`src/rtl/noc_pkg.sv`:
```
// Shared types and constants for the 5-port NoC router.
//   PORTS / PORT_W : router port count and port-index width
//   port_idx_t     : port index type
//   port_e         : symbolic port names (LOCAL, NORTH, EAST, SOUTH, WEST)
//   alloc_state_t  : per-output allocator state (IDLE, LOCKED)
//   next_port()    : round-robin successor of a port index, with wrap
package noc_pkg;

  localparam int unsigned PORTS  = 5;
  localparam int unsigned PORT_W = $clog2(PORTS);

  typedef logic [PORT_W-1:0] port_idx_t;

  typedef enum logic [PORT_W-1:0] {
    LOCAL,
    NORTH,
    EAST,
    SOUTH,
    WEST
  } port_e;

  typedef enum logic {
    IDLE   = 1'b0,
    LOCKED = 1'b1
  } alloc_state_t;

  function automatic port_idx_t next_port(input port_idx_t p);
    if (p == port_idx_t'(PORTS - 1)) begin
      return '0;
    end
    return p + port_idx_t'(1);
  endfunction

endpackage

```
`src/rtl/noc_rr_arbiter.sv`:
```
// Combinational round-robin arbiter, one per router output.
//   i_req   : request vector, one bit per input port
//   i_ptr   : highest-priority input; search runs upward from here with wrap
//   o_grant : one-hot grant (all zero when nothing requests)
//   o_idx   : index of the granted input (0 when nothing requests)
//   o_valid : some input was granted
module noc_rr_arbiter
  import noc_pkg::*;
(
  input  logic [PORTS-1:0] i_req,
  input  port_idx_t        i_ptr,
  output logic [PORTS-1:0] o_grant,
  output port_idx_t        o_idx,
  output logic             o_valid
);

  always_comb begin
    port_idx_t w_pos;
    o_grant = '0;
    o_idx   = '0;
    o_valid = 1'b0;
    w_pos   = '0;
    for (int unsigned k = 0; k < PORTS; k++) begin
      w_pos = port_idx_t'((32'(i_ptr) + k) % PORTS);
      if (!o_valid && i_req[w_pos]) begin
        o_valid        = 1'b1;
        o_grant[w_pos] = 1'b1;
        o_idx          = w_pos;
      end
    end
  end

endmodule

```
`src/rtl/noc_switch_allocator.sv`:
```
// Switch allocator for the 5-port wormhole router. Each output arbitrates
// round-robin among head-of-line flits addressed to it, locks to the winning
// input until its tail flit transfers, and drives crossbar selects and input
// pop strobes combinationally so a granted flit moves in the same cycle.
//   clk, rst     : clock; asynchronous active-high reset
//   req_valid    : input i has a head-of-line flit
//   req_dest     : destination output of input i's flit
//   req_tail     : input i's flit is a tail (head+tail = single-flit packet)
//   out_ready    : downstream of output o accepts a flit
//   out_valid    : output o carries a flit
//   out_sel      : crossbar select, input index driving output o
//   in_ready     : input i's flit transfers this cycle (pop strobe)
//   out_locked   : output o is locked to a packet
//   err_bad_dest : registered pulse, a valid request named a nonexistent output
module noc_switch_allocator
  import noc_pkg::*;
(
  input  logic                         clk,
  input  logic                         rst,
  input  logic [PORTS-1:0]             req_valid,
  input  logic [PORTS-1:0][PORT_W-1:0] req_dest,
  input  logic [PORTS-1:0]             req_tail,
  input  logic [PORTS-1:0]             out_ready,
  output logic [PORTS-1:0]             out_valid,
  output logic [PORTS-1:0][PORT_W-1:0] out_sel,
  output logic [PORTS-1:0]             in_ready,
  output logic [PORTS-1:0]             out_locked,
  output logic                         err_bad_dest
);

  localparam logic [PORT_W:0] PortLimit = (PORT_W + 1)'(PORTS);

  logic [PORTS-1:0]             w_lock;
  logic [PORTS-1:0][PORT_W-1:0] w_owner;
  logic [PORTS-1:0]             w_owned;
  logic [PORTS-1:0][PORTS-1:0]  w_pop;    // [output][input]
  logic [PORTS-1:0]             w_bad;
  logic                         r_err_bad_dest;

  // An input holding a locked output must not compete for any other output.
  always_comb begin
    w_owned = '0;
    for (int unsigned o = 0; o < PORTS; o++) begin
      if (w_lock[o]) begin
        w_owned[w_owner[o]] = 1'b1;
      end
    end
  end

  always_comb begin
    in_ready = '0;
    for (int unsigned o = 0; o < PORTS; o++) begin
      in_ready = in_ready | w_pop[o];
    end
  end

  always_comb begin
    w_bad = '0;
    for (int unsigned i = 0; i < PORTS; i++) begin
      w_bad[i] = req_valid[i] && ({1'b0, req_dest[i]} >= PortLimit);
    end
  end

  always_ff @(posedge clk or posedge rst) begin
    if (rst) begin
      r_err_bad_dest <= 1'b0;
    end else begin
      r_err_bad_dest <= |w_bad;
    end
  end

  assign err_bad_dest = r_err_bad_dest;

  for (genvar o = 0; o < PORTS; o++) begin : g_out
    alloc_state_t     r_state, w_state_d;
    port_idx_t        r_owner, w_owner_d;
    port_idx_t        r_ptr, w_ptr_d;
    port_idx_t        r_sel, w_sel;
    logic [PORTS-1:0] w_cand, w_grant, w_mask, w_pop_o;
    port_idx_t        w_arb_idx;
    logic             w_arb_valid, w_valid, w_xfer;

    // Out-of-range destinations never match any o, so they are never granted.
    always_comb begin
      w_cand = '0;
      for (int unsigned i = 0; i < PORTS; i++) begin
        w_cand[i] = req_valid[i] && (req_dest[i] == port_idx_t'(o)) && !w_owned[i];
      end
    end

    noc_rr_arbiter u_arb (
      .i_req   (w_cand),
      .i_ptr   (r_ptr),
      .o_grant (w_grant),
      .o_idx   (w_arb_idx),
      .o_valid (w_arb_valid)
    );

    always_comb begin
      w_state_d = r_state;
      w_owner_d = r_owner;
      w_ptr_d   = r_ptr;
      w_valid   = 1'b0;
      w_sel     = r_sel;
      w_mask    = '0;

      unique case (r_state)
        IDLE: begin
          if (w_arb_valid) begin
            w_valid = 1'b1;
            w_sel   = w_arb_idx;
            w_mask  = w_grant;
          end
        end
        LOCKED: begin
          w_valid         = req_valid[r_owner];
          w_sel           = r_owner;
          w_mask[r_owner] = 1'b1;
        end
      endcase

      if (rst) begin
        w_valid = 1'b0;
        w_sel   = r_sel;
      end

      w_xfer  = w_valid && out_ready[o];
      w_pop_o = w_xfer ? w_mask : '0;

      if (w_xfer) begin
        unique case (r_state)
          IDLE: begin
            w_ptr_d = next_port(w_sel);
            if (!req_tail[w_sel]) begin
              w_state_d = LOCKED;
              w_owner_d = w_sel;
            end
          end
          LOCKED: begin
            if (req_tail[r_owner]) begin
              w_state_d = IDLE;
            end
          end
        endcase
      end
    end

    always_ff @(posedge clk or posedge rst) begin
      if (rst) begin
        r_state <= IDLE;
        r_owner <= '0;
        r_ptr   <= '0;
        r_sel   <= '0;
      end else begin
        r_state <= w_state_d;
        r_owner <= w_owner_d;
        r_ptr   <= w_ptr_d;
        r_sel   <= w_sel;
      end
    end

    assign out_valid[o]  = w_valid;
    assign out_sel[o]    = w_sel;
    assign out_locked[o] = (r_state == LOCKED) && !rst;
    assign w_lock[o]     = (r_state == LOCKED);
    assign w_owner[o]    = r_owner;
    assign w_pop[o]      = w_pop_o;
  end

endmodule

```
`config.mk`:
```
export PLATFORM = asap7
export DESIGN_NAME = noc_switch_allocator
export DESIGN_NICKNAME = d
export VERILOG_FILES = /design/src/rtl/noc_pkg.sv /design/src/rtl/noc_rr_arbiter.sv /design/src/rtl/noc_switch_allocator.sv
export SDC_FILE = /design/constraint.sdc
export NUM_CORES = 1
export LEC_CHECK = 0
export ABC_AREA = 1
export BUFFER_PORTS_ARGS = -buffer_cell BUFx4_ASAP7_75t_R
export CORE_UTILIZATION = 45
export CORNER = TC
export DETAILED_ROUTE_END_ITERATION = 16
export PLACE_DENSITY = 0.64
export SYNTH_ARGS = -nofsm -noshare
export SYNTH_HDL_FRONTEND = slang
export SYNTH_HIERARCHICAL = 1
export SYNTH_MINIMUM_KEEP_SIZE = 0
export SYNTH_SLANG_ARGS = --single-unit
```
`constraint.sdc`:
```
# times in ps, capacitances in fF
create_clock -name clk -period 686 [get_ports clk]
set_input_delay 137.2 -clock clk [delete_from_list [all_inputs] [get_ports clk]]
set_output_delay 137.2 -clock clk [all_outputs]
set_load 2 [all_outputs]
```
==> results of run 1 <==
-- metrics by stage --
stage | worst slack (ps) | utilization, %
after floorplan | -3.99 | -
after global placement | -4.35 | 53.8
after detailed placement | -6.44 | 53.8
after CTS | -65.4 | 56.7
after global routing | -91.7 | 57.8
final | -69.3 | 57.8
-- logic make-up (layout without fill, tap and decap cells) --
group           count (synthesis)  after routing  synth area share, %
flops                          51             51                 12.1
xor+xnor                       19             19                 1.91
simple gates                  689            689                 44.7
other cells                     1             51               0.0273
buf+inv                       321            632                 10.9
compound gates                424            424                 30.5
-- registers in the layout, summed over array words and instances (netlist names) --
register	cells
err_bad_dest	1
g_out.r_owner	15
g_out.r_ptr	15
g_out.r_sel	15
g_out.r_state	5
-- layout make-up --
cell class | instances | area, sq um
Tie cell | 51 | 2.23
Multi-Input combinational cell | 1132 | 127
Timing Repair Buffer | 360 | 35.6
Tap cell | 138 | 4.02
Clock buffer | 5 | 0.510
Clock inverter | 3 | 0.539
Inverter | 264 | 12.6
Sequential cell | 51 | 19.3
Fill cell | 1952 | 148
-- synth_stat cells (6+ instances only) --
library cell,number,area (sq um)
INVx1,242,10.6
NOR2x1,208,18.2
NAND2x1,186,16.3
OAI21x1,157,18.3
AOI21x1,121,14.1
AO21x1,65,5.69
NAND3x1,57,9.14
AND3x1,56,4.90
DFFASRHQNx1,51,19.3
AND2x2,49,4.29
NOR3x1,37,5.93
OA21x2,36,3.67
NAND2x2,33,4.81
BUFx2,29,2.11
OR3x1,17,1.49
INVx2,16,0.933
AOI211x1,13,2.27
NOR2x2,13,1.90
AND4x1,12,1.22
BUFx6f,12,1.75
XNOR2x2,12,1.92
BUFx3,11,0.962
AND2x4,7,1.02
AO32x1,7,0.816
AOI22x1,6,0.875
OAI22x1,6,0.875
OR4x1,6,0.612
XOR2x2,6,0.962
-- layer usage --
layer  global-route usage [%]  vias to the layer above  wire length (microns)
M6                          0                        0                      0
M7                          0                        -                      0
M3                       25.6                      796                   2180
M4                       2.29                       55                    481
M1                          -                     5535                      -
M2                       27.8                     7649                   1510
M5                       1.03                        0                     42
-- timing repair --
action                     CTS  global route
setup endpoints to repair   25            29
pin swaps                   91            93
setup buffers               58            33
gates resized for setup     79            57
-- final timing paths --
kind | endpoint | slack (ps) | cells after the start | from
min reg2reg | g_out[2].r_ptr[2]$_DFFE_PP0P_ | 55 | 1 | g_out[2].r_ptr[2]$_DFFE_PP0P_
max reg2reg | g_out[2].r_owner[1]$_DFFE_PP0P_ | 22 | 27 | g_out[0].r_owner[2]$_DFFE_PP0P_
min in group asynchronous | g_out[4].r_sel[0]$_DFF_PP0_ | 119 | 2 | rst
max | in_ready[1] | -69 | 22 | g_out[1].r_owner[2]$_DFFE_PP0P_
min | g_out[2].r_ptr[2]$_DFFE_PP0P_ | 55 | 1 | g_out[2].r_ptr[2]$_DFFE_PP0P_
max in group asynchronous | g_out[0].r_sel[2]$_DFF_PP0_ | 470 | 3 | rst
==> results.ini, run 1 <==
[floorplanning]
initial_utilization_pct=45.7
row_count=69
die_x_microns=20.9
core_sq_um=350
die-area_sq_um=435
pin_count=63
die_height_microns=20.9

[critical_path]
critPathMaxFanout=6
cp_data_arrival_time_ps=618
crit_family=simple AND/OR/NAND/NOR gates
cp_common_cell=NAND2x2
worst-path-buf-inv=4
critical_path.cell_chain=BUFx3 -> AND2x4 -> AND3x4 -> OR3x1 -> AOI211x1 -> AND4x2 -> INVx2 -> NOR3x1 -> OAI21x1 -> NAND3x1 -> AOI21x1 -> NAND2x2 -> NOR2x2 -> NAND2x2 -> INVx2 -> OR3x1 -> OAI21x1 -> NAND2x2 -> NOR2x1 -> NOR2x1 -> NAND3x1 -> BUFx4f
cp_slowest_cell=DFFASRHQNx1
endpoint_kind=primary output
required_ps=549
critPathKind=register to primary output
max_stage_delay_ps=70
critPathLaunchType=register

[placed_design]
dpl.cell_count=1912
place_congestion=0.613
io_buffers=62
dp_hpwl_microns=3540
placed_area_sq_um=188

[global_routing]
grt_util_all_layers_pct=11.8
overflow=0
grt_max_degree=30
first_global_vias=12900
grt_pass1_wl_microns=6600

[final_layout]
stdcell_count=2004
final_cell_mix=BUFx3, INVx1, NOR2x1
diodes=0
nNetsFinal=1897
syn_to_final_growth_pct=26.4
final_common_cell=BUFx3
final_cell_area_sq_um=202
drive_above_1_share_pct=34.9

[routing]
drt-initial-drc-count=205
wl_microns=4220
viasPerCell=7.00
dr_total_vias=14000
postRouteAntennaNets=0
routedWlPerCell_microns=2.10
detailedRoute.firstPassIterationCount=4
drcViolationCount=0

[timing]
finalSetupTns_ps=-1022
slew_viol_final=0
final_hold_viol_count=0
rsz0062_at_grt=yes
setup_slack_ps=-69.3
worstMarginPinSlew_ps=129
max_freq_mhz=1320
fin_crit_ps=755
skew_ps=6.59
setup_viol=23
relSlewSlack_pct=59.8
hold_slack_ps=55.0
period_share_pct=110

[clock_tree]
cts_hold_buf=0
clk_latency_ps=67
clockBufferDepth=2
path_clk_slew_ps=33
clock_sinks=51
numCtsBuffers=5
h-tree-depth=2
clock-root-buffer=BUFx4
tritoncts=done

[run_status]
status=complete, but fails checks
violations=negative setup slack

[synthesis]
synth_ff_type=DFFASRHQNx1
syn_inst=1505
yosysUniqueCellTypes=42
synth_area_sq_um=160
yosysWarnings=37
synth-seq-cells=51
yosysSeqAreaShare_pct=12.1
avgSynthCellArea_sq_um=0.106
async_flop_share_pct=100

[flow_run]
maxCapViolations=0

[hold_path]
hold_class=register to register

Power of run 1 is left out: the tool's default activity adds up to more than one toggle a clock period on the data nets, which glitch-free logic cannot reach.
==> run 2: changes to the inputs <==
--- a/config.mk
+++ b/config.mk
@@ -5,7 +5,6 @@
 export SDC_FILE = /design/constraint.sdc
 export NUM_CORES = 1
 export LEC_CHECK = 0
-export ABC_AREA = 1
 export BUFFER_PORTS_ARGS = -buffer_cell BUFx4_ASAP7_75t_R
 export CORE_UTILIZATION = 45
 export CORNER = TC
==> run 2 against run 1 <==
- the flow still finishes with violations (negative setup slack)
- register-to-register slack got worse by 68 ps
- first-iteration DRC count rose by 150%
- sequential share of layout area is 0.77 points higher
- maximum frequency decreased by 5.9%
- critical path depth decreased by 2
- final cell count is 10% lower
- non-clock buffer count up 51
- global-route usage is 0.55 points higher
- flip-flop and latch count stayed put
- area after synthesis down 7.7%
- core utilization grew 0.31 points
- worst setup slack worse by 47 ps
==> results.ini, run 2 <==
[placed_design]
place_congestion=0.620
io_buffers=62
dpl.cell_count=1716
dp_hpwl_microns=3340
place_ws_ps=-66.8

[timing]
setup_viol=45
max_freq_mhz=1250
rsz0062_at_grt=yes
slew_viol_final=0
period_share_pct=117
hold_slack_ps=56.5
final_hold_viol_count=0
relSlewSlack_pct=63.0
worstMarginPinSlew_ps=118
skew_ps=4.04
setup_slack_ps=-116
fin_crit_ps=802

[final_layout]
nFillCells=1799
nNetsFinal=1696
drive_above_1_share_pct=51.8
final_common_cell=BUFx3
reg_top3=g_out.r_owner (15), g_out.r_ptr (15), g_out.r_sel (15)
final_cell_mix=BUFx3, AND2x2, AO21x1
syn_to_final_growth_pct=26.7
fin_util_pct=58.1
stdcell_count=1797
diodes=0

[routing]
dr.max_layer_used=M6
wl_microns=4310
m2_length_microns=1430
viasPerCell=8.26
drt-initial-drc-count=504
dr_total_vias=14800
drcViolationCount=0
detailedRoute.firstPassIterationCount=4
wl_m4_microns=583
routedWlPerCell_microns=2.40
postRouteAntennaNets=0
dr_wl_m3_microns=2190

[critical_path]
required_ps=549
cp_data_arrival_time_ps=665
critPathMaxFanout=5
endpoint_kind=primary output
critPathKind=register to primary output
critPathLaunchType=register

[power]
power.switching_uw=84.1
leakage_nw=230
power_frac_seq_pct=32.9
pwr-share-clk_pct=22.1
powerDensity_nw_per_um2=1200
p_int_uw=141
p_sw_share_pct=37.3
power.total_uw=226
p_comb_share_pct=45.0
irDropWorstVdd_mv=0.840

[synthesis]
yosysTopAreaCell=DFFASRHQNx1
synth_ff_type=DFFASRHQNx1
synth-compound-area-share_pct=36.8
synth.area.top_cells=DFFASRHQNx1, AND2x2, AND3x1
syn_inst=1311
synth_comb_area_leader=compound AO/OA/AOI/OAI gates
yosysWarnings=37
synth_fa_ha_area_share_pct=0.444
synth_common_cells=AND2x2, AND3x1, AO21x1
synth-seq-cells=51
yosysUniqueCellTypes=52
yosys.area_share.simple_pct=35.6
yosys.area_share.xor_xnor_pct=2.39
avgSynthCellArea_sq_um=0.113
yosysSeqAreaShare_pct=13.1
async_flop_share_pct=100
synth_area_sq_um=148
yosysMostFrequentCell=AND2x2
synth_top_cell_area_share_pct=13.1

[floorplanning]
die_x_microns=20.1
die_height_microns=20.1
pin_count=63
row_count=66
core_sq_um=322
initial_utilization_pct=45.9
die-area_sq_um=405

[flow_run]
maxCapViolations=0

[run_status]
status=complete, but fails checks
violations=negative setup slack

[global_routing]
grt_util_all_layers_pct=12.4
grt_pass1_wl_microns=6570
overflow=0
first_global_vias=12800
grt_max_degree=39

[clock_tree]
cts_hold_buf=0
h-tree-depth=2
path_clk_slew_ps=33
clockBufferDepth=2
clk_latency_ps=63
clock_sinks=51
clock-root-buffer=BUFx4
tritoncts=done
numCtsBuffers=5

[hold_path]
hold_class=register to register

[run 2: cell count changes after synthesis, moves of 46 or more]
| cell | delta |
|---|---|
| AND4x1 | +46 |
| NOR2x1 | -156 |
| OAI21x1 | -130 |
| NAND3x1 | -57 |
| AND2x2 | +95 |
| AOI21x1 | -101 |
| NAND2x1 | -117 |
| INVx1 | -146 |
| AO221x1 | +51 |
[run 2: worst paths after layout]
path / start / end / slack, ps / cells past startpoint
max reg2reg: g_out[0].r_owner[1]$_DFFE_PP0P_ / g_out[1].r_owner[1]$_DFFE_PP0P_ / -46 / 24
min in group asynchronous: rst / g_out[3].r_ptr[0]$_DFFE_PP0P_ / 122 / 2
min: g_out[3].r_ptr[2]$_DFFE_PP0P_ / g_out[3].r_ptr[2]$_DFFE_PP0P_ / 56 / 1
max in group asynchronous: rst / g_out[1].r_owner[2]$_DFFE_PP0P_ / 463 / 3
min reg2reg: g_out[3].r_ptr[2]$_DFFE_PP0P_ / g_out[3].r_ptr[2]$_DFFE_PP0P_ / 56 / 1
max: g_out[0].r_owner[1]$_DFFE_PP0P_ / in_ready[2] / -116 / 20
[run 2: repair_timing]
action                     CTS  global route
gates resized for setup     85            44
setup buffers               49            33
pin swaps                   98            59
setup endpoints to repair   46            46
cloned                       2             0
[run 2: logic make-up after synthesis]
family	Yosys count
compound gates	442
fa+ha+maj	5
xor+xnor	22
other cells	1
simple gates	561
buf+inv	229
flops	51
[run 2: final cells by class]
| cell class | count | area (sq um) | share of cell area (%) |
|---|---|---|---|
| multi-input combinational | 1032 | 116 | 61.7 |
| tap | 132 | 3.85 | 2.05 |
| inverter | 112 | 5.74 | 3.07 |
| clock buffer | 5 | 0.510 | 0.272 |
| sequential | 51 | 19.3 | 10.3 |
| clock inverter | 3 | 0.292 | 0.156 |
| timing repair buffer | 411 | 39.9 | 21.3 |
| tie | 51 | 2.23 | 1.19 |
[run 2: per-layer routing]
metal | up-vias | GRT usage [%]
M5 | 2 | 2.16
M4 | 126 | 2.93
M3 | 1239 | 26.2
M7 | - | 0
M6 | 0 | 0
M1 | 5552 | -
M2 | 7922 | 28.4
[run 2: power groups by stage]
stage | Clock [mW] | Combinational [mW] | Sequential (mW)
global placement | 0 | 0.0896 | 0.0766
global route | 0.0533 | 0.105 | 0.0742
finish | 0.0499 | 0.101 | 0.0742
CTS | 0.0506 | 0.0967 | 0.0741
detailed placement | 0 | 0.0902 | 0.0766
floorplan | 0 | 0.0587 | 0.0765
[run 2: worst max-delay path, stage by stage (launching register included)]
cell         delay, ps
DFFASRHQNx1         73
INVx1               19
AND2x2              24
AND3x1              28
OR4x1               22
NOR2x1              14
AND3x4              32
AND3x4              27
BUFx6f              20
MAJx2               27
AO221x1             31
AO32x1              41
BUFx3               25
AND3x1              19
AO221x1             31
OR3x2               32
AND3x1              18
OA21x2              24
AO221x1             33
AO221x1             36
BUFx4f              22
[run 2: stage by stage]
step / cell area (sq um) / TNS, ps
floorplan: 152 / -180
global placement: 174 / -1271
detailed placement: 174 / -1412
CTS: 183 / -2095
global route: 187 / -3186
finish: 187 / -2451
Note: power is estimated with default switching activity, not from simulation.
==> run 3: changes to the inputs <==
==> constraint.sdc (replaced) <==
# times in ps, capacitances in fF
create_clock -name clk -period 686 [get_ports clk]
set_input_delay 137.2 -clock clk [delete_from_list [all_inputs] [get_ports clk]]
set_output_delay 137.2 -clock clk [all_outputs]
set_load 5 [all_outputs]
==> run 3 against run 2 <==
- the flow still finishes with violations (negative setup slack)
- clock-buffer cell count did not move
- non-clock buffer count up 6
- clock skew is 0.47 ps higher
- worst setup slack worse by 11 ps
- hold slack lost 1.3 ps
- sequential share of layout area about the same
- wire length decreased by 0.53%
- final area is essentially flat
- via count is 1.1% higher
- sequential power barely moved
- flip-flop and latch count did not move
- critical path type unchanged
==> results.ini, run 3 (synthesis results as in run 2) <==
[timing]
fin_crit_ps=814
max_freq_mhz=1230
worstMarginPinSlew_ps=146
setup_slack_ps=-128
slew_viol_final=0
period_share_pct=119
skew_ps=4.51
setup_viol=49
hold_slack_ps=55.2
relSlewSlack_pct=54.4
rsz0062_at_grt=yes
final_hold_viol_count=0

[placed_design]
dp_hpwl_microns=3370
place_ws_ps=-68.4
place_congestion=0.612
io_buffers=62

[global_routing]
grt_max_degree=45
grt_pass1_wl_microns=6570
overflow=0
grt_util_all_layers_pct=12.4
first_global_vias=12700

[run_status]
status=complete, but fails checks
violations=negative setup slack

[routing]
m2_length_microns=1470
postRouteAntennaNets=0
drcViolationCount=0
dr_total_vias=15000
dr.max_layer_used=M5
drt-initial-drc-count=543
viasPerCell=8.32
wl_microns=4290
dr_wl_m3_microns=2180
detailedRoute.firstPassIterationCount=5
wl_m4_microns=538
routedWlPerCell_microns=2.38

[critical_path]
critPathKind=register to primary output
critPathMaxFanout=6
required_ps=549
cp_data_arrival_time_ps=677
endpoint_kind=primary output
critPathLaunchType=register

[final_layout]
reg_top3=g_out.r_owner (15), g_out.r_ptr (15), g_out.r_sel (15)
nNetsFinal=1701
final_common_cell=BUFx3
diodes=0
final_cell_mix=BUFx3, AND2x2, AO21x1
syn_to_final_growth_pct=26.6
drive_above_1_share_pct=51.8

[clock_tree]
cts_hold_buf=0
clk_latency_ps=63
h-tree-depth=2
numCtsBuffers=5
tritoncts=done
clock-root-buffer=BUFx4
clockBufferDepth=2
path_clk_slew_ps=33
clock_sinks=51

[power]
leakage_nw=231
powerDensity_nw_per_um2=1220
irDropWorstVdd_mv=0.712

[floorplanning]
die-area_sq_um=405
die_height_microns=20.1
row_count=66
pin_count=63
core_sq_um=322
initial_utilization_pct=45.9
die_x_microns=20.1

[flow_run]
maxCapViolations=0

[hold_path]
hold_class=register to register

## run 3: changes by cell type in the layout (fill, tap and decap cells not counted), moves of 6 or more
cell,before,now
BUFx3,305,312
BUFx4f,13,3
INVx2,20,14
BUFx6f,50,61
AND3x4,16,10
## run 3: worst max-delay path, cell delays in order (launching register included)
cell         delay, ps
DFFASRHQNx1         74
INVx3               16
AND2x4              21
AND3x1              29
OR4x1               22
NOR2x1              16
AND3x4              31
AND3x2              24
BUFx4f              23
OR4x1               38
OA211x2             40
OA22x2              27
OR4x1               43
OR2x2               29
AND4x2              21
AO21x2              33
OA21x2              22
AO221x1             33
AO221x2             40
BUFx6f              22
## run 3: routing by layer
| layer | up-vias | GRT usage (%) |
|---|---|---|
| M1 | 5558 | - |
| M5 | 0 | 2.03 |
| M7 | - | 0 |
| M4 | 100 | 2.00 |
| M6 | 0 | 0 |
| M2 | 8116 | 29.3 |
| M3 | 1227 | 26.2 |
## run 3: worst paths after layout
| check | startpoint | cells past startpoint | end | slack, ps |
|---|---|---|---|---|
| max in group asynchronous | rst | 3 | g_out[1].r_ptr[2]$_DFFE_PP0P_ | 471 |
| setup reg to reg | g_out[2].r_state$_DFFE_PP0P_ | 26 | g_out[1].r_state$_DFFE_PP0P_ | -61 |
| min in group asynchronous | rst | 2 | g_out[3].r_owner[2]$_DFFE_PP0P_ | 114 |
| hold reg to reg | g_out[3].r_ptr[0]$_DFFE_PP0P_ | 1 | g_out[3].r_ptr[0]$_DFFE_PP0P_ | 55 |
| setup / recovery | g_out[2].r_state$_DFFE_PP0P_ | 19 | in_ready[3] | -128 |
| hold / removal | g_out[3].r_ptr[0]$_DFFE_PP0P_ | 1 | g_out[3].r_ptr[0]$_DFFE_PP0P_ | 55 |
## run 3: layout make-up
cell class	instances	area [sq um]
Clock buffer	5	0.510
Clock inverter	3	0.539
Fill cell	1763	135
Inverter	112	5.86
Multi-Input combinational cell	1031	114
Sequential cell	51	19.3
Tap cell	132	3.85
Tie cell	51	2.23
Timing Repair Buffer	417	40.7
## run 3: repair_timing
item,in CTS,in global routing
pin swaps,78,28
setup endpoints to repair,45,49
gates cloned,1,0
setup buffers,31,26
resized for setup,92,25
## run 3: per-stage QoR
step                std cells  total power [mW]  TNS (ps)  util (%)  instance area (sq um)
global placement         1740             0.170     -1515      54.9                    177
global route             1802             0.235     -4047      58.1                    187
floorplan                1361             0.138      -270         -                    152
detailed placement       1740             0.170     -1659      54.9                    177
CTS                      1779             0.226     -2691      57.2                    184
finish                   1802             0.228     -3264      58.1                    187
## run 3: where the power goes
group / internal [mW] / switching [mW]
Clock: 0.0165 / 0.0347
Combinational: 0.0520 / 0.0510
Sequential: 0.0728 / 0.00123
